This run uses the ASAP7 PDK with modified .lib files. The gates' delay, capacitance and power values were changed, so the results differ from those of the original ASAP7. The other PDK files (.lef, .gds, wire RC) are unchanged.

$ cat config.mk
export PLATFORM = asap7
export DESIGN_NAME = reg_arbiter
export DESIGN_NICKNAME = d
export VERILOG_FILES = /design/src/rtl/reg_arbiter.sv
export SDC_FILE = /design/constraint.sdc
export NUM_CORES = 1
export LEC_CHECK = 0
export ABC_AREA = 0
export BUFFER_PORTS_ARGS = -buffer_cell BUFx2_ASAP7_75t_R
export CAP_MARGIN = 20
export CORE_ASPECT_RATIO = 1.1
export CORE_UTILIZATION = 47
export CORNER = WC
export CTS_BUF_LIST = BUFx8_ASAP7_75t_R
export CTS_CLUSTER_DIAMETER = 30
export DETAILED_ROUTE_END_ITERATION = 12
export PLACE_DENSITY = 0.8
export SLEW_MARGIN = 20
export SYNTH_ARGS = -nofsm -noshare
export SYNTH_HDL_FRONTEND = slang
export SYNTH_SLANG_ARGS = --single-unit
export WC_NLDM_LIB_FILES = /design/modified/asap7sc7p5t_AO_RVT_SS_nldm_211120.lib /design/modified/asap7sc7p5t_INVBUF_RVT_SS_nldm_220122.lib /design/modified/asap7sc7p5t_OA_RVT_SS_nldm_211120.lib /design/modified/asap7sc7p5t_SIMPLE_RVT_SS_nldm_211120.lib /design/modified/asap7sc7p5t_SEQ_RVT_SS_nldm_220123.lib
$ cat constraint.sdc
# times in ps, capacitances in fF
create_clock -name clk -period 305 [get_ports clk]
set_input_delay 61 -clock clk [delete_from_list [all_inputs] [get_ports clk]]
set_output_delay 61 -clock clk [all_outputs]
set_load 1 [all_outputs]
$ cat src/rtl/reg_arbiter.sv
// Round-robin two-port arbiter in front of the single-ported SD host register set.
// Serves port H or S one at a time through a req/ack handshake with timeout.
module reg_arbiter #(
  parameter int DATA_WIDTH = 16,
  parameter int ADDR_WIDTH = 16,
  parameter int TIMEOUT    = 15
) (
  input  logic                  clk,
  input  logic                  reset,
  input  logic                  h_req,
  input  logic                  h_wnr,
  input  logic [ADDR_WIDTH-1:0] h_address,
  input  logic [DATA_WIDTH-1:0] h_data_in,
  output logic                  h_ack,
  output logic                  h_err,
  output logic [DATA_WIDTH-1:0] h_data_out,
  input  logic                  s_req,
  input  logic                  s_wnr,
  input  logic [ADDR_WIDTH-1:0] s_address,
  input  logic [DATA_WIDTH-1:0] s_data_in,
  output logic                  s_ack,
  output logic                  s_err,
  output logic [DATA_WIDTH-1:0] s_data_out,
  output logic                  mem_req,
  output logic                  mem_wnr,
  output logic [ADDR_WIDTH-1:0] mem_address,
  output logic [DATA_WIDTH-1:0] mem_data_in,
  input  logic                  mem_ack,
  input  logic [DATA_WIDTH-1:0] mem_data_out,
  output logic                  busy,
  output logic                  grant
);

  typedef enum logic [1:0] {
    IDLE,
    ISSUE,
    DONE
  } state_t;

  state_t state_q, state_d;

  logic grant_q, grant_d;
  logic last_q, last_d;
  logic wnr_q, wnr_d;
  logic err_q, err_d;
  logic pick;
  logic [ADDR_WIDTH-1:0] addr_q, addr_d;
  logic [DATA_WIDTH-1:0] wdata_q, wdata_d;
  logic [DATA_WIDTH-1:0] rdata_q, rdata_d;
  logic [7:0] cnt_q, cnt_d;

  always_ff @(posedge clk or negedge reset) begin
    if (!reset) begin
      state_q <= IDLE;
      grant_q <= 1'b0;
      last_q  <= 1'b1;
      wnr_q   <= 1'b0;
      err_q   <= 1'b0;
      addr_q  <= '0;
      wdata_q <= '0;
      rdata_q <= '0;
      cnt_q   <= '0;
    end else begin
      state_q <= state_d;
      grant_q <= grant_d;
      last_q  <= last_d;
      wnr_q   <= wnr_d;
      err_q   <= err_d;
      addr_q  <= addr_d;
      wdata_q <= wdata_d;
      rdata_q <= rdata_d;
      cnt_q   <= cnt_d;
    end
  end

  // On a tie the port not served last wins.
  assign pick = (h_req && s_req) ? ~last_q : s_req;

  always_comb begin
    state_d = state_q;
    grant_d = grant_q;
    last_d  = last_q;
    wnr_d   = wnr_q;
    err_d   = err_q;
    addr_d  = addr_q;
    wdata_d = wdata_q;
    rdata_d = rdata_q;
    cnt_d   = cnt_q;
    unique case (state_q)
      IDLE: begin
        if (h_req || s_req) begin
          grant_d = pick;
          wnr_d   = pick ? s_wnr : h_wnr;
          addr_d  = pick ? s_address : h_address;
          wdata_d = pick ? s_data_in : h_data_in;
          cnt_d   = '0;
          state_d = ISSUE;
        end
      end
      ISSUE: begin
        if (mem_ack) begin
          rdata_d = wnr_q ? '0 : mem_data_out;
          err_d   = 1'b0;
          state_d = DONE;
        end else if (cnt_q == 8'(TIMEOUT)) begin
          rdata_d = '0;
          err_d   = 1'b1;
          state_d = DONE;
        end else if (cnt_q != 8'hFF) begin
          cnt_d = cnt_q + 8'd1;
        end
      end
      DONE: begin
        last_d  = grant_q;
        state_d = IDLE;
      end
      default: state_d = IDLE;
    endcase
  end

  assign h_ack       = (state_q == DONE) && !grant_q;
  assign s_ack       = (state_q == DONE) && grant_q;
  assign h_err       = h_ack && err_q;
  assign s_err       = s_ack && err_q;
  assign h_data_out  = h_ack ? rdata_q : '0;
  assign s_data_out  = s_ack ? rdata_q : '0;
  assign mem_req     = (state_q == ISSUE);
  assign mem_wnr     = wnr_q;
  assign mem_address = addr_q;
  assign mem_data_in = wdata_q;
  assign busy        = (state_q != IDLE);
  assign grant       = grant_q;

endmodule
$ cat asap7_excerpts/config.mk
# From asap7/config.mk (excerpt)
# A value set with ?= is a default, which the design's own settings replace.
export DONT_USE_CELLS          = *x1p*_ASAP7* *xp*_ASAP7*
export DONT_USE_CELLS          += SDF* ICG*
export IO_PLACER_H             ?= M4
export IO_PLACER_V             ?= M5
export MIN_ROUTING_LAYER       ?= M2
export MIN_CLK_ROUTING_LAYER   ?= M4
export MAX_ROUTING_LAYER       ?= M7
$ cat asap7_excerpts/tech.lef
# From asap7/lef/asap7_tech_1x_201209.lef (excerpt)
LAYER M2
  TYPE ROUTING ;
  DIRECTION HORIZONTAL ;
  WIDTH 0.018 ;
  PITCH 0.045 0.036 ;
END M2
LAYER M3
  TYPE ROUTING ;
  DIRECTION VERTICAL ;
  PITCH 0.036 ;
  WIDTH 0.018 ;
END M3
LAYER M4
  TYPE ROUTING ;
  DIRECTION HORIZONTAL ;
  PITCH 0.048 ;
  WIDTH 0.024 ;
END M4
LAYER M5
  TYPE ROUTING ;
  DIRECTION VERTICAL ;
  PITCH 0.048 ;
  WIDTH 0.024 ;
END M5
LAYER M6
  TYPE ROUTING ;
  DIRECTION HORIZONTAL ;
  PITCH 0.064 ;
  WIDTH 0.032 ;
END M6
LAYER M7
  TYPE ROUTING ;
  DIRECTION VERTICAL ;
  PITCH 0.064 ;
  WIDTH 0.032 ;
  TYPE ROUTING ;
  DIRECTION VERTICAL ;
END M7
# From asap7/lef/asap7sc7p5t_28_R_1x_220121a.lef (excerpt)
SITE asap7sc7p5t
  CLASS CORE ;
  SIZE 0.054 BY 0.270 ;
END asap7sc7p5t
$ cat asap7_excerpts/setRC.tcl
# From asap7/setRC.tcl (excerpt)
# kohm/um and fF/um, for estimates until the routed wires are extracted.
set_layer_rc -layer M2 -resistance 4.62311E-02 -capacitance 1.84542E-01
set_layer_rc -layer M3 -resistance 3.63251E-02 -capacitance 1.53955E-01
set_layer_rc -layer M4 -resistance 2.03083E-02 -capacitance 1.89434E-01
set_layer_rc -layer M5 -resistance 1.93005E-02 -capacitance 1.71593E-01
set_layer_rc -layer M6 -resistance 1.18619E-02 -capacitance 1.76146E-01
set_layer_rc -layer M7 -resistance 1.25311E-02 -capacitance 1.47030E-01
set_wire_rc -signal -resistance 3.23151E-02 -capacitance 1.73323E-01
set_wire_rc -clock -resistance 5.13971E-02 -capacitance 1.44549E-01
$ cat asap7_excerpts/modified/cells.lib
/* Modified .lib (not the original ASAP7 values) */
/* An excerpt, not the whole library; the values are the modified ones that the flow read. It holds,
   for a selection of cell families, the type with the most instances after synthesis of run 1. It
   also covers part of the worst setup path after synthesis of run 1. Some of that path's arcs have
   their delay table, with only the index points near the path's slews and loads. Of an arc's
   conditions, only those that set its delay on the path are kept. Further tables are examples, with
   their first few index points only. Units and nominal conditions, the same in each file, are given
   once. Other cells, attributes and tables are omitted. */
/* /design/modified/asap7sc7p5t_AO_RVT_SS_nldm_211120.lib (modified) */
library (asap7sc7p5t_AO_RVT_SS_nldm_211120) {
  delay_model : table_lookup;
  capacitive_load_unit (1,ff);
  leakage_power_unit : "1pW";
  time_unit : "1ps";
  voltage_unit : "1V";
  input_threshold_pct_fall : 50;
  input_threshold_pct_rise : 50;
  nom_voltage : 0.63;
  output_threshold_pct_fall : 50;
  output_threshold_pct_rise : 50;
  slew_lower_threshold_pct_fall : 10;
  slew_lower_threshold_pct_rise : 10;
  slew_upper_threshold_pct_fall : 90;
  slew_upper_threshold_pct_rise : 90;
  lu_table_template (delay_template_7x7_x1) {
    variable_1 : input_net_transition;
    variable_2 : total_output_net_capacitance;
  }
  power_lut_template (power_template_7x7_x1) {
    variable_1 : input_transition_time;
    variable_2 : total_output_net_capacitance;
  }
  cell (AO21x2_ASAP7_75t_R) {
    area : 0.10206;
    pin (Y) {
      direction : output;
      function : "(A1 * A2) + (B)";
      max_capacitance : 92.16;
      timing () {
        related_pin : "B";
        timing_sense : positive_unate;
        timing_type : combinational;
        when : "(!A1 * A2)";
        cell_rise (delay_template_7x7_x1) {
          index_1 ("5, 10, 20");
          index_2 ("1.44, 2.88");
          values ( \
            "15.3123, 18.8872", \
            "16.5941, 20.1401", \
            "19.0969, 22.6612" \
          );
        }
      }
    }
    pin (A1) {
      direction : input;
      capacitance : 0.427411;
    }
    pin (A2) {
      direction : input;
      capacitance : 0.439639;
    }
    pin (B) {
      direction : input;
      capacitance : 0.440139;
    }
  }
  cell (AOI21x1_ASAP7_75t_R) {
    area : 0.11664;
    leakage_power () {
      value : 2875.94;
    }
    pin (Y) {
      direction : output;
      function : "(!A1 * !B) + (!A2 * !B)";
      max_capacitance : 23.04;
      internal_power () {
        related_pin : "B";
        when : "(!A1 * !A2)";
        rise_power (power_template_7x7_x1) {
          index_1 ("5, 10");
          index_2 ("0.36, 0.72");
          values ( \
            "0.22473, 0.227482", \
            "0.220857, 0.222317" \
          );
        }
      }
    }
    pin (A1) {
      direction : input;
      capacitance : 0.854443;
    }
    pin (A2) {
      direction : input;
      capacitance : 0.734842;
    }
    pin (B) {
      direction : input;
      capacitance : 0.88507;
    }
  }
}
/* /design/modified/asap7sc7p5t_INVBUF_RVT_SS_nldm_220122.lib (modified) */
library (asap7sc7p5t_INVBUF_RVT_SS_nldm_211120) {
  lu_table_template (delay_template_7x7_x1) {
    variable_1 : input_net_transition;
    variable_2 : total_output_net_capacitance;
  }
  power_lut_template (power_template_7x7_x1) {
    variable_1 : input_transition_time;
    variable_2 : total_output_net_capacitance;
  }
  cell (BUFx12f_ASAP7_75t_R) {
    area : 0.26244;
    pin (Y) {
      direction : output;
      function : "A";
      max_capacitance : 368.64;
      timing () {
        related_pin : "A";
        timing_sense : positive_unate;
        timing_type : combinational;
        cell_rise (delay_template_7x7_x1) {
          index_1 ("10, 20");
          index_2 ("5.76, 11.52");
          values ( \
            "20.0824, 23.5484", \
            "23.2834, 26.7269" \
          );
        }
      }
    }
    pin (A) {
      direction : input;
      capacitance : 1.56657;
    }
  }
  cell (BUFx2_ASAP7_75t_R) {
    area : 0.0729;
    leakage_power () {
      value : 3432.34;
    }
    pin (Y) {
      direction : output;
      function : "A";
      max_capacitance : 92.16;
    }
    pin (A) {
      direction : input;
      capacitance : 0.36468;
    }
  }
  cell (INVx1_ASAP7_75t_R) {
    area : 0.04374;
    leakage_power () {
      value : 982.95;
    }
    pin (Y) {
      direction : output;
      function : "!A";
      max_capacitance : 46.08;
      internal_power () {
        related_pin : "A";
        rise_power (power_template_7x7_x1) {
          index_1 ("5, 10");
          index_2 ("0.72, 1.44, 2.88");
          values ( \
            "0.120807, 0.122672, 0.123997", \
            "0.117353, 0.120012, 0.121574" \
          );
        }
      }
    }
    pin (A) {
      direction : input;
      capacitance : 0.491951;
    }
  }
  cell (INVx5_ASAP7_75t_R) {
    area : 0.10206;
    pin (Y) {
      direction : output;
      function : "!A";
      max_capacitance : 184.32;
      timing () {
        related_pin : "A";
        timing_sense : negative_unate;
        timing_type : combinational;
        cell_rise (delay_template_7x7_x1) {
          index_1 ("10, 20");
          index_2 ("2.88, 5.76");
          values ( \
            "9.39375, 12.8773", \
            "12.2474, 16.1305" \
          );
        }
      }
    }
    pin (A) {
      direction : input;
      capacitance : 2.29312;
    }
  }
}
/* /design/modified/asap7sc7p5t_OA_RVT_SS_nldm_211120.lib (modified) */
library (asap7sc7p5t_OA_RVT_SS_nldm_211120) {
  lu_table_template (delay_template_7x7_x1) {
    variable_1 : input_net_transition;
    variable_2 : total_output_net_capacitance;
  }
  cell (OA211x2_ASAP7_75t_R) {
    area : 0.11664;
    leakage_power () {
      value : 3165.06;
    }
    pin (Y) {
      direction : output;
      function : "(A1 * B * C) + (A2 * B * C)";
      max_capacitance : 92.16;
    }
    pin (A1) {
      direction : input;
      capacitance : 0.389165;
    }
    pin (A2) {
      direction : input;
      capacitance : 0.414007;
    }
    pin (B) {
      direction : input;
      capacitance : 0.31385;
    }
    pin (C) {
      direction : input;
      capacitance : 0.322634;
    }
  }
  cell (OA21x2_ASAP7_75t_R) {
    area : 0.10206;
    pin (Y) {
      direction : output;
      function : "(A1 * B) + (A2 * B)";
      max_capacitance : 92.16;
      timing () {
        related_pin : "B";
        timing_sense : positive_unate;
        timing_type : combinational;
        when : "(A1 * !A2)";
        cell_fall (delay_template_7x7_x1) {
          index_1 ("20, 40");
          index_2 ("1.44, 2.88");
          values ( \
            "30.988, 35.5688", \
            "38.0647, 42.6889" \
          );
        }
      }
    }
    pin (A1) {
      direction : input;
      capacitance : 0.441184;
    }
    pin (A2) {
      direction : input;
      capacitance : 0.466915;
    }
    pin (B) {
      direction : input;
      capacitance : 0.457183;
    }
  }
}
/* /design/modified/asap7sc7p5t_SIMPLE_RVT_SS_nldm_211120.lib (modified) */
library (asap7sc7p5t_SIMPLE_RVT_SS_nldm_211120) {
  lu_table_template (delay_template_7x7_x1) {
    variable_1 : input_net_transition;
    variable_2 : total_output_net_capacitance;
  }
  cell (AND3x1_ASAP7_75t_R) {
    area : 0.08748;
    leakage_power () {
      value : 1945.06;
    }
    pin (Y) {
      direction : output;
      function : "(A * B * C)";
      max_capacitance : 46.08;
      timing () {
        related_pin : "B";
        timing_sense : positive_unate;
        timing_type : combinational;
        cell_rise (delay_template_7x7_x1) {
          index_1 ("10, 20");
          index_2 ("0.72, 1.44");
          values ( \
            "20.9607, 24.4984", \
            "22.4168, 25.9417" \
          );
        }
      }
    }
    pin (A) {
      direction : input;
      capacitance : 0.471854;
    }
    pin (B) {
      direction : input;
      capacitance : 0.439574;
    }
    pin (C) {
      direction : input;
      capacitance : 0.438895;
    }
  }
  cell (NAND2x1_ASAP7_75t_R) {
    area : 0.08748;
    leakage_power () {
      value : 1325.87;
    }
    pin (Y) {
      direction : output;
      function : "(!A) + (!B)";
      max_capacitance : 46.08;
      timing () {
        related_pin : "A";
        timing_sense : negative_unate;
        timing_type : combinational;
        cell_rise (delay_template_7x7_x1) {
          index_1 ("5, 10, 20");
          index_2 ("0.72, 1.44, 2.88");
          values ( \
            "10.8693, 14.3158, 21.0635", \
            "12.0632, 15.5393, 22.315", \
            "14.632, 18.087, 24.863" \
          );
        }
      }
    }
    pin (A) {
      direction : input;
      capacitance : 0.989642;
    }
    pin (B) {
      direction : input;
      capacitance : 0.989155;
    }
  }
  cell (NOR2x1_ASAP7_75t_R) {
    area : 0.08748;
    leakage_power () {
      value : 2448.08;
    }
    pin (Y) {
      direction : output;
      function : "(!A * !B)";
      max_capacitance : 46.08;
      timing () {
        related_pin : "A";
        timing_sense : negative_unate;
        timing_type : combinational;
        cell_rise (delay_template_7x7_x1) {
          index_1 ("5, 10");
          index_2 ("0.72, 1.44");
          values ( \
            "10.8769, 14.5039", \
            "12.1499, 15.8039" \
          );
        }
      }
    }
    pin (A) {
      direction : input;
      capacitance : 0.695752;
    }
    pin (B) {
      direction : input;
      capacitance : 0.707184;
    }
  }
  cell (OR3x1_ASAP7_75t_R) {
    area : 0.08748;
    leakage_power () {
      value : 1646.38;
    }
    pin (Y) {
      direction : output;
      function : "(A) + (B) + (C)";
      max_capacitance : 46.08;
    }
    pin (A) {
      direction : input;
      capacitance : 0.510736;
    }
    pin (B) {
      direction : input;
      capacitance : 0.47514;
    }
    pin (C) {
      direction : input;
      capacitance : 0.475624;
    }
  }
  cell (OR5x1_ASAP7_75t_R) {
    area : 0.11664;
    pin (Y) {
      direction : output;
      function : "(A) + (B) + (C) + (D) + (E)";
      max_capacitance : 46.08;
      timing () {
        related_pin : "D";
        timing_sense : positive_unate;
        timing_type : combinational;
        cell_fall (delay_template_7x7_x1) {
          index_1 ("20, 40");
          index_2 ("1.44, 2.88");
          values ( \
            "66.9535, 76.3526", \
            "69.7138, 79.1064" \
          );
        }
      }
    }
    pin (A) {
      direction : input;
      capacitance : 0.449244;
    }
    pin (B) {
      direction : input;
      capacitance : 0.404307;
    }
    pin (C) {
      direction : input;
      capacitance : 0.40287;
    }
    pin (D) {
      direction : input;
      capacitance : 0.404061;
    }
    pin (E) {
      direction : input;
      capacitance : 0.438653;
    }
  }
  cell (TIEHIx1_ASAP7_75t_R) {
    area : 0.04374;
    leakage_power () {
      value : 1.83949;
    }
    pin (H) {
      direction : output;
      function : "1";
    }
  }
}
/* /design/modified/asap7sc7p5t_SEQ_RVT_SS_nldm_220123.lib (modified) */
library (asap7sc7p5t_SEQ_RVT_SS_nldm_220123) {
  lu_table_template (delay_template_7x7) {
    variable_1 : input_net_transition;
    variable_2 : total_output_net_capacitance;
  }
  power_lut_template (passive_power_template_7x1) {
    variable_1 : input_transition_time;
  }
  cell (DFFASRHQNx1_ASAP7_75t_R) {
    area : 0.37908;
    leakage_power () {
      value : 4605.05;
    }
    pin (QN) {
      direction : output;
      function : "IQN";
      max_capacitance : 46.08;
      timing () {
        related_pin : "CLK";
        timing_sense : non_unate;
        timing_type : rising_edge;
        cell_fall (delay_template_7x7) {
          index_1 ("5, 10");
          index_2 ("0.72, 1.44, 2.88");
          values ( \
            "56.2417, 62.7889, 72.7258", \
            "57.5242, 64.0861, 74.025" \
          );
        }
      }
    }
    pin (CLK) {
      direction : input;
      capacitance : 0.381904;
      internal_power () {
        when : "(!D * !RESETN * !SETN * !QN)";
        rise_power (passive_power_template_7x1) {
          index_1 ("5, 10, 20");
          values ( \
            "0.248354, 0.246514, 0.243601" \
          );
        }
      }
    }
    pin (D) {
      direction : input;
      capacitance : 0.464474;
    }
    pin (RESETN) {
      direction : input;
      capacitance : 0.619542;
    }
    pin (SETN) {
      direction : input;
      capacitance : 0.903241;
    }
    ff (IQN,IQNN) {
      clear : "!SETN";
      clocked_on : "CLK";
      next_state : "!D";
      preset : "!RESETN";
    }
  }
}
(results with the modified .lib)
# After elaboration in Yosys (flattened, before gate mapping)
# Cells that the tools add are included.
# totals
regBits	62
latchBits	0
mem_bits_rw	0
rom_bits	0
input_bits	87
output_inout_bits	72
wordCells	55
memories	0
# op_classes
add_sub_neg	1
multipliers	0
div	0
magnitude_cmp	0
n_eq_ne	9
n_shift	0
n_mux	20
n_bitwise	1
n_reduce_logical	15
# op_table
operator	n
two-way mux 16 bit	7
two-way mux 8 bit	4
one-hot mux 8 bit (2 select lines)	1
adder 8 x 1 -> 8 bit, second input constant	1
equality test 8 x 4 -> 1 bit, second input constant	1
!= test 8 bit, second input constant	1
two-way mux 2 bit	3
!= test 2 bit, second input constant	3
AND reduction 2 bit	3
nonzero test 2 bit	3
logical AND 1 bit	5
AND reduction 5 bit	1
two-way mux 1 bit	4
one-hot mux 2 bit (2 select lines)	1
!= test 3 x 1 -> 1 bit, second input constant	1
equality test 2 x 1 -> 1 bit, second input constant	1
equality test 2 bit, second input constant	1
zero test 2 bit	1
!= test 2 x 1 -> 1 bit, second input constant	1
zero test 1 bit	1
logical OR 1 bit	1
NOT 1 bit	1

# Longest topological paths before layout
# Gate-level depths: netlist of run 1.
# logic_depth
depth_word	5
mapped_depth	9
mapped_depth_nobuf	6

# Least setup slack after synthesis of run 1
# No wires, ideal clock.
# synth_path
path_kind	register to register
from	reg cnt_q[3]
to	reg rdata_q[10]
setup_time_ps	22.8
arrival_ps	326.9
t_required_ps	282.2
setup_slack_ps	-44.8
stages_incl_launch_ff	9
n_path_buf	2
synth_period_minus_slack_ps	349.8
path_cell_list	DFFASRHQNx1 OR4x1 OR5x1 OA21x2 BUFx6f INVx5 BUFx12f AND3x1 AO21x2
# synth_via
elab_chain_cells	3
# synth_lines
element	line	text
from (decl)	50	logic [7:0] cnt_q, cnt_d;
from (signal assigned)	72	cnt_q <= cnt_d;
equality test 8 x 4 -> 1 bit	105	end else if (cnt_q == 8'(TIMEOUT)) begin
nonzero test 2 bit (no line)	--	
AND reduction 2 bit (no line)	--	
to (signal assigned)	71	rdata_q <= rdata_d;
to (decl)	49	logic [DATA_WIDTH-1:0] rdata_q, rdata_d;
# Every way passes these cells.
# A chain may end at the register's enable or synchronous reset.

# Worst setup path in the final report of run 1
# layout_path
from	reg state_q[1]
to	out h_data_out[8]
# layout_via
elab_chain_cells	3
# layout_lines
element	line	text
from (decl)	40	state_t state_q, state_d;
from (signal assigned)	64	state_q <= state_d;
equality test 2 bit	121	assign h_ack = (state_q == DONE) && !grant_q;
logical AND 1 bit	121	
two-way mux 16 bit	125	assign h_data_out = h_ack ? rdata_q : '0;
to (decl)	16	output logic [DATA_WIDTH-1:0] h_data_out,
# Every way passes these cells.

# The excerpt's cells in the synthesized netlist of run 1
# synth_cell_usage
cell	n	total_area_um2
INVx1	100	4.374
DFFASRHQNx1	62	23.503
NOR2x1	40	3.499
NAND2x1	37	3.237
AOI21x1	36	4.199
OA211x2	34	3.966
BUFx2	21	1.531
AND3x1	18	1.575
AO21x2	9	0.919
OA21x2	5	0.510
OR3x1	4	0.350
OR5x1	2	0.233
BUFx12f	1	0.262
INVx5	1	0.102
TIEHIx1	1	0.044
types not in the excerpt (10)	33	3.310
total	404	51.613

# Cell delays on the worst setup path before layout of run 1
# No wires, ideal clock.
# synth_launch
path_kind	register to register
launch_clk_at_ps	0.0
# synth_arcs
cell	arc	edge_in_out	input_transition_ps	load_cap_fF	arc_delay_ps
DFFASRHQNx1	CLK to QN	rise to fall	0.0	2.04	65.6
OR4x1	D to Y	fall to fall	35.8	2.00	60.9
OR5x1	D to Y	fall to fall	29.8	2.05	72.3
OA21x2	B to Y	fall to fall	34.0	0.80	33.9
BUFx6f	A to Y	fall to fall	15.1	5.29	26.3
INVx5	A to Y	fall to rise	14.3	4.64	12.9
BUFx12f	A to Y	rise to rise	16.0	4.42	21.2
AND3x1	B to Y	rise to rise	10.9	0.44	19.7
AO21x2	B to Y	rise to rise	9.9	0.46	14.2
# synth_capture
arrival_ps	326.9
t_required_ps	282.2
setup_slack_ps	-44.8

(results with the modified .lib)
==> results of run 1 <==
cells in the final DEF, fill, tap and decap left out, drive strengths merged:
cell,netlist,final
BUF,23,198
AOI21,36,36
AOI22,1,1
DFFASRHQN,62,62
INV,101,109
OA21,5,5
AND3,18,18
OAI22,1,1
OR4,1,1
AND5,1,1
TIEHI,1,62
AND4,4,4
AO21,23,23
OAI21,5,5
OR2,1,1
NAND2,37,37
OR3,4,4
OA211,34,34
AND2,4,4
OR5,2,2
NOR2,40,40
critical path: cells and delay by family (launching register included):
kind	cells	cell delay [ps]
DFF	1	77
and+or+nand+nor	2	65
buffers and inverters	2	55
layout make-up:
class	count	area, um2
fillers	596	33.7
flip-flops and latches	62	23.5
multi-input cells	217	21.8
repair buffers	189	16.5
inverters	101	4.52
tie cells	62	2.71
well taps	80	2.33
clock buffers	9	1.57
clock inverters	7	0.496
repair inverters	1	0.0729
cells in the mapped netlist:
library cell	number	area (um2)
NAND2x1	37	3.24
AOI22x1	1	0.146
AO21x2	9	0.919
AND5x1	1	0.117
AND4x1	4	0.408
AO21x1	14	1.22
BUFx12f	1	0.262
NOR2x1	40	3.50
OR3x1	4	0.350
BUFx2	21	1.53
TIEHIx1	1	0.0437
INVx1	100	4.37
AND3x1	18	1.57
AOI21x1	36	4.20
AND2x2	4	0.350
OA21x2	5	0.510
OR5x1	2	0.233
OR2x2	1	0.0875
OA211x2	34	3.97
INVx5	1	0.102
OR4x1	1	0.102
OAI21x1	5	0.583
OAI22x1	1	0.146
BUFx6f	1	0.146
DFFASRHQNx1	62	23.5
per-layer routing:
metal / share of wire (%) / wire length (um) / track usage (%) / vias to the layer above
M1: - / - / - / 1688
M2: 37 / 428 / 20.2 / 2163
M3: 45 / 515 / 16.6 / 298
M4: 14 / 166 / 6.14 / 54
M5: 3.9 / 45 / 3.14 / 0
M6: 0 / 0 / 0 / 0
M7: 0 / 0 / 0 / -
final timing paths:
check                             endpoint  slack (ps)  depth (start not counted)
max                          h_data_out[8]         -17                          4
min                                  err_q          17                          2
max reg2reg                    rdata_q[15]         -16                          6
min reg2reg                mem_address[13]          54                          1
max in group asynchronous           last_q         195                          2
min in group asynchronous   mem_data_in[9]          30                          2
flip-flops by register name, indices dropped and copies added (netlist names):
name,cells
mem_address,16
mem_data_in,16
cnt_q,8
err_q,1
state_q,2
grant,1
mem_wnr,1
last_q,1
rdata_q,16
logic make-up (layout without fill, tap and decap cells):
kind of cell	after synthesis	count (layout)	share of synthesized area [%]
AOI/OAI and AO/OA	105	105	22.7
and+or+nand+nor	112	112	19.3
buffers and inverters	124	307	12.4
other	1	62	0.0847
DFF	62	62	45.5
stage by stage:
step	util (%)	setup WS (ps)	total power [W]	cell area [um2]	setup TNS, ps
global route	68.6	-29.4	0.00118	73.6	-1186
CTS	67.5	-17.3	0.00112	72.4	-684
global placement	64.1	-7.51	0.000895	68.8	-113
detailed placement	64.1	-16.3	0.000904	68.8	-251
finish	68.6	-16.9	0.00114	73.6	-671
floorplan	-	-34.3	0.000724	54.3	-408
repair_timing:
item                       in CTS  in global routing
setup endpoints to repair      54                 75
cloned                          1                  1
pin swaps                       1                  8
hold buffers                    0                  0
resized for setup              39                  5
setup buffers                   6                  6
power by group through the flow:
| stage | logic, W | clock network, W | registers [W] |
|---|---|---|---|
| 2_1_floorplan | 0.000323 | 0 | 0.000401 |
| 3_3_place_gp | 0.000486 | 0 | 0.000409 |
| 3_5_place_dp | 0.000493 | 0 | 0.000411 |
| 4_1_cts | 0.000524 | 0.000188 | 0.000406 |
| 5_1_grt | 0.000572 | 0.000195 | 0.000412 |
| 6_report | 0.000545 | 0.000187 | 0.000406 |
==> reports/metrics.cfg, run 1 <==
[global_route]
grt_pass1_wl_mm=1.89
grt_max_degree=63
grt_util_all_layers_pct=9.26
grt.overflow.total=0
grt_pass1_vias=4045

[synthesis]
yosysWarnings=1
post_synth.cell_area_avg_um2=0.128
seq_area_frac_synth_pct=45.5
synth_cell_types=25
synth-seq-cells=62
synth_cells=404
syn_area_um2=51.6

[pwr]
leakage_nw=1300
p_seq_share_pct=35.7
internal-power_w=0.000813
switching_share_pct=28.4
clkPwrFrac_pct=16.4
p_sw_w=0.000323
vdd_drop_max_uv=6260
p_comb_share_pct=47.9
power_density_nw_per_um2=15500

[sta]
setup_ws_ps=-16.9
drv_slew=0
timing.fmax_ghz=3.11
slew-limit-headroom_pct=52.8
fin_crit_ps=322
rsz0062_at_grt=yes
hold_viol_final=0
finClkSkew_ps=2.84
holdWs_ps=17.4
setup_violations=52
final.period_utilization_pct=106
tightest_slew_ps=151

[clock_network]
clk_pin_slew_ps=17
cts_made_buffers=9
clockRootBuffer=BUFx8
clockBufferDepth=2
clkLatencyLatePin_ps=61
cts.sinks=62
htree_levels=3
cts_tree=done

[run]
cap_violations=0

[placement]
portBuffers=158
hpwl_um=934
place_inst=698
gp_congestion=0.548

[setup_path]
critical_path_class=reg -> out
slowest_delay_ps=77
crit_path_top_delay_cell=DFFASRHQNx1
startpoint=state_q[1]
crit_chain=OR3x1 > BUFx6f > NOR2x1 > BUFx3
critPathLaunchType=register
end_kind=primary output
r2r-start=cnt_q[0]
worst-path-max-fanout=9
cp.arrival_ps=261
cp.required_ps=244

[route]
postRouteAntennaNets=0
routed_wl_mm=1.16
drc=0
drt_iter0_markers=88
avgViaCountPerCell=5.77
wl_per_cell_um=1.59
vias=4203
drtPass1Iterations=4

[die]
fp.dieH_um=13.0
initial_utilization_pct=48.1
core-area_um2=107
rows=40
pin_count=159
die_w_um=12.0
die_area_um2=156

[layout]
fin_cells=728
drive_gt1_share_pct=40.7
area_growth_pct=42.6
fin_nets=730
diodes=0

[status]
failed_checks=negative setup slack
status=finished with violations

[worst_hold_path]
hold_start=mem_ack
hp-class=in -> reg

Power figures use the tool's default switching activity.
==> run 2, diff against run 1 <==
==> constraint.sdc (replaced) <==
# times in ps, capacitances in fF
create_clock -name clk -period 305 [get_ports clk]
set_input_delay 61 -clock clk [delete_from_list [all_inputs] [get_ports clk]]
set_output_delay 61 -clock clk [all_outputs]
set_load 5 [all_outputs]
(results with the modified .lib)
==> run 2 against run 1 <==
Against the previous run: the run still ends with negative setup slack unresolved; flip-flop and latch count unchanged; clock power hardly changed; core utilization increased by 3.5 points; clock skew shrank 0.072 ps; die area stayed put; combinational power increased by 25%; count of clock-buffer cells in the layout is the same; global-route usage rose by 0.63 points; fmax fell by 1.5%; final cell count rose by 0.27%; non-clock buffer count up 1; power increased by 13%; critical endpoint is now h_data_out[3]; largest cell class unchanged; largest power group unchanged.
==> reports/metrics.cfg, run 2 (synthesis gave the netlist of run 1 again) <==
[status]
status=finished with violations
failed_checks=negative setup slack

[pwr]
leakage_nw=1570
vdd_drop_max_uv=8010
power_density_nw_per_um2=16600

[route]
wl_per_cell_um=1.70
vias=4391
routed.top_layer=M5
drt_iter0_markers=67
routed_wl_mm=1.24
drc=0
drtPass1Iterations=2
dr_wl_m3_um=579
postRouteAntennaNets=0
wl_m4_um=175
avgViaCountPerCell=6.02
wl_m2_um=433

[setup_path]
r2r-start=cnt_q[3]
critPathLaunchType=register
r2r_slack_ps=-18
worst-path-max-fanout=18
crit_family=buffers and inverters
crit_path_top_delay_cell=DFFASRHQNx1
slowest_delay_ps=64
end_kind=primary output
endpoint=h_data_out[3]
crit_cells=5
cp.required_ps=244
crit_buf_inv=3
startpoint=state_q[0]
cp.arrival_ps=266
critical_path_class=reg -> out
crit_chain=INVx2 > OR3x1 > BUFx12f > NOR2x1 > BUFx6f
r2r_end=rdata_q[2]
ff2ff_path_depth=6

[placement]
hpwl_um=939
place_ws_ps=-16.4
portBuffers=158
place_area_um2=70.1
gp_congestion=0.566

[die]
die_area_um2=156
core-area_um2=107
fp.dieH_um=13.0
pin_count=159
die_w_um=12.0
initial_utilization_pct=48.1
rows=40

[layout]
seqCellArea_um2=23.5
n_fill_cell=514
final_common_cell=BUFx2
multi_input_area_um2=23.0
drive_gt1_share_pct=44.5
final_cell_mix=BUFx2, INVx1, BUFx6f
fin_area_um2=77.3
diodes=0
area_growth_pct=49.8
fin_nets=732

[run]
cap_violations=0

[sta]
drv_slew=0
final.period_utilization_pct=107
setup_violations=57
finClkSkew_ps=2.77
setup_ws_ps=-21.8
fin_crit_ps=327
rsz0062_at_grt=yes
tns_ps=-909
slew-limit-headroom_pct=66.1
hold_viol_final=0
timing.fmax_ghz=3.06
tightest_slew_ps=108

[clock_network]
clkLatencyLatePin_ps=61
clk_pin_slew_ps=18
clockBufferDepth=2
cts.sinks=62
cts_made_buffers=9
htree_levels=3
clockRootBuffer=BUFx8
cts_tree=done

[worst_hold_path]
hp-class=in -> async

[global_route]
grt.overflow.total=0
grt_pass1_vias=4239
grt_pass1_wl_mm=2.01
grt_util_all_layers_pct=9.89
grt_max_degree=57

[run 2: cell types whose count changed in the layout (fill, tap and decap cells not counted), sizes merged]
cell	change
BUF	+1
INV	+1
[run 2: how the worst min path moves through the flow]
stage                 endpoint  depth (start not counted)  slack [ps]
6_report       mem_data_in[15]                          1           4
3_3_place_gp    mem_address[5]                          1          53
5_1_grt         mem_data_in[7]                          1           3
3_5_place_dp   mem_address[10]                          1          54
2_1_floorplan           last_q                          0          31
4_1_cts        mem_address[15]                          1           3
[run 2: cell type report]
| cell class | instances | area share (%) |
|---|---|---|
| multi-input combinational | 217 | 29.8 |
| clock buffer | 9 | 2.04 |
| sequential | 62 | 30.4 |
| tie | 62 | 3.51 |
| clock inverter | 7 | 0.547 |
| tap | 80 | 3.02 |
| inverter | 101 | 5.92 |
| timing repair buffer | 190 | 24.7 |
| timing repair inverter | 2 | 0.170 |
[run 2: per-stage QoR]
step / instances / total power, W / util, % / hold WS, ps
global placement: 699 / 0.00102 / 65.4 / 53.2
finish: 730 / 0.00128 / 72.1 / 4.10
global route: 730 / 0.00132 / 72.1 / 3.08
floorplan: 465 / 0.000836 / - / 31.0
CTS: 722 / 0.00124 / 70.8 / 3.13
detailed placement: 699 / 0.00103 / 65.4 / 53.9
[run 2: metal layers]
layer  GRT usage (%)  up-vias
M6                 0        0
M1                 -     1692
M7                 0        -
M4              5.43       61
M2              20.8     2298
M5              3.81        0
M3              19.0      340
[run 2: power breakdown]
part / internal (W) / switching, W / leakage, nW
clock: 0.000122 / 0.0000621 / 61.4
combinational: 0.000367 / 0.000315 / 1350
sequential: 0.000347 / 0.0000666 / 165
total: 0.000836 / 0.000443 / 1570
[run 2: repair_timing]
action / in CTS / in global routing
endpoints found under the setup margin: 52 / 83
cloned: 2 / 3
gates resized for setup: 103 / 14
hold buffers: 0 / 0
hold endpoints to repair: 0 / 0
pin swaps: 14 / 15
setup buffers: 5 / 5
[run 2: worst reg2reg max path: cells and delay by family, from the launching register on]
kind / cells / stage delay [ps]
AND/OR/NAND/NOR: 3 / 144
flip-flops: 1 / 67
AO/OA/AOI/OAI: 2 / 62
buffers and inverters: 1 / 28
==> run 3, diff against run 2 <==
==> constraint.sdc (replaced) <==
# times in ps, capacitances in fF
create_clock -name clk -period 305 [get_ports clk]
set_input_delay 61 -clock clk [delete_from_list [all_inputs] [get_ports clk]]
set_output_delay 61 -clock clk [all_outputs]
set_load 2 [all_outputs]
(results with the modified .lib)
==> run 3 against run 2 <==
Against the previous run: the run still ends with negative setup slack unresolved; fmax down 0.30%; combinational power down 16%; clock skew about the same; core utilization down 3.3 points; cell area down 4.5%; power down 9.0%; sequential power down 1%; critical path type unchanged.
==> reports/metrics.cfg, run 3 (synthesis gave the netlist of run 1 again) <==
[status]
status=finished with violations
failed_checks=negative setup slack

[clock_network]
clockRootBuffer=BUFx8
clkLatencyLatePin_ps=61
clockBufferDepth=2
cts_tree=done
clk_pin_slew_ps=17
cts_made_buffers=9
cts.sinks=62
htree_levels=3

[worst_hold_path]
hp-class=in -> reg
whs_path_depth=2
hold_start=mem_ack
holdPathEnd=err_q

[route]
routed_wl_mm=1.19
vias=4246
drt_iter0_markers=101
avgViaCountPerCell=5.83
drc=0
wl_per_cell_um=1.63
postRouteAntennaNets=0
drtPass1Iterations=3

[die]
pin_count=159
initial_utilization_pct=48.1
die_w_um=12.0
rows=40
core-area_um2=107
fp.dieH_um=13.0
die_area_um2=156

[global_route]
grt_util_all_layers_pct=9.46
grt_pass1_vias=4128
grt_max_degree=63
grt_pass1_wl_mm=1.91
grt.overflow.total=0

[setup_path]
critPathLaunchType=register
crit_chain=INVx2 > OR3x1 > BUFx6f > NOR2x1 > BUFx3
crit_buf_inv=3
crit_path_top_delay_cell=DFFASRHQNx1
critical_path_class=reg -> out
cp.required_ps=244
crit_family=buffers and inverters
r2r-start=cnt_q[1]
startpoint=state_q[0]
ff2ff_path_depth=6
end_kind=primary output
r2r_slack_ps=-21
cp.arrival_ps=267
r2r_end=rdata_q[4]
worst-path-max-fanout=9
slowest_delay_ps=64

[sta]
tightest_slew_ps=132
finClkSkew_ps=2.80
hold_viol_final=0
setup_ws_ps=-22.8
setup_violations=52
slew-limit-headroom_pct=58.6
fin_crit_ps=328
timing.fmax_ghz=3.05
rsz0062_at_grt=yes
final.period_utilization_pct=107
drv_slew=0

[pwr]
switching_share_pct=30.2
leakage_nw=1300
vdd_drop_max_uv=6050
power_w=0.00117
p_seq_share_pct=34.9
power_density_nw_per_um2=15800
p_comb_share_pct=49.2
p_sw_w=0.000352
internal-power_w=0.000812
clkPwrFrac_pct=15.8

[layout]
final_cell_mix=BUFx2, INVx1, DFFASRHQNx1, TIEHIx1, NOR2x1
fin_cells=728
fin_util_pct=68.8
drive_gt1_share_pct=41.0
area_growth_pct=43.1
diodes=0
final_common_cell=BUFx2
n_fill_cell=625
fin_nets=730

[placement]
place_ws_ps=-13.9
hpwl_um=939
portBuffers=158
place_inst=698
gp_congestion=0.548

[run]
cap_violations=0

[run 3: changes by cell type in the layout (fill, tap and decap cells not counted), moves of 2 or more]
cell,change
INVx1,+3
BUFx12f,-2
BUFx3,+33
NOR2x2,-19
INVx2,-3
BUFx6f,-35
NOR2x1,+19
[run 3: what timing repair did]
item	CTS	global route
endpoints found under the setup margin	54	58
gates cloned	3	1
gates resized for setup	40	12
setup buffers	3	7
pin swaps	12	11
hold buffers	0	0
[run 3: power by group through the flow]
stage                     Combinational, W  Sequential (W)  Clock, W
final                             0.000574        0.000407  0.000185
after global routing              0.000600        0.000413  0.000192
after CTS                         0.000539        0.000408  0.000186
after detailed placement          0.000519        0.000411         0
after global placement            0.000512        0.000409         0
after floorplan                   0.000348        0.000401         0
[run 3: through the flow]
step                      instance area, um2  hold slack (ps)  setup TNS [ps]
after floorplan                         54.3             31.0            -408
after global placement                  68.8             53.8            -115
after detailed placement                68.8             53.7            -210
after CTS                               72.3             17.9           -1065
after global routing                    73.8             16.1           -1326
final                                   73.8             18.7            -837
[run 3: worst max-delay path by stage]
| stage | cells past startpoint | endpoint | slack, ps |
|---|---|---|---|
| after CTS | 4 | h_data_out[13] | -26 |
| final | 5 | h_data_out[15] | -23 |
| after detailed placement | 6 | rdata_q[13] | -14 |
| after floorplan | 8 | rdata_q[10] | -34 |
| after global routing | 6 | rdata_q[4] | -33 |
| after global placement | 6 | rdata_q[14] | -8 |
[run 3: layer usage]
| layer | vias up | global-route usage [%] | wire, um |
|---|---|---|---|
| M7 | - | 0 | 0 |
| M1 | 1690 | - | - |
| M2 | 2216 | 20.6 | 451 |
| M3 | 288 | 17.9 | 540 |
| M5 | 0 | 3.19 | 44 |
| M4 | 52 | 5.23 | 152 |
| M6 | 0 | 0 | 0 |
[run 3: cell type report]
cell class                 count  area (um2)  share of cell area (%)
tie                           62        2.71                    3.67
clock buffer                   9        1.57                    2.13
timing repair buffer         187        16.4                    22.2
timing repair inverter         2       0.131                   0.178
sequential                    62        23.5                    31.8
clock inverter                 7       0.437                   0.592
multi-input combinational    218        22.2                    30.1
inverter                     101        4.52                    6.12
tap                           80        2.33                    3.16
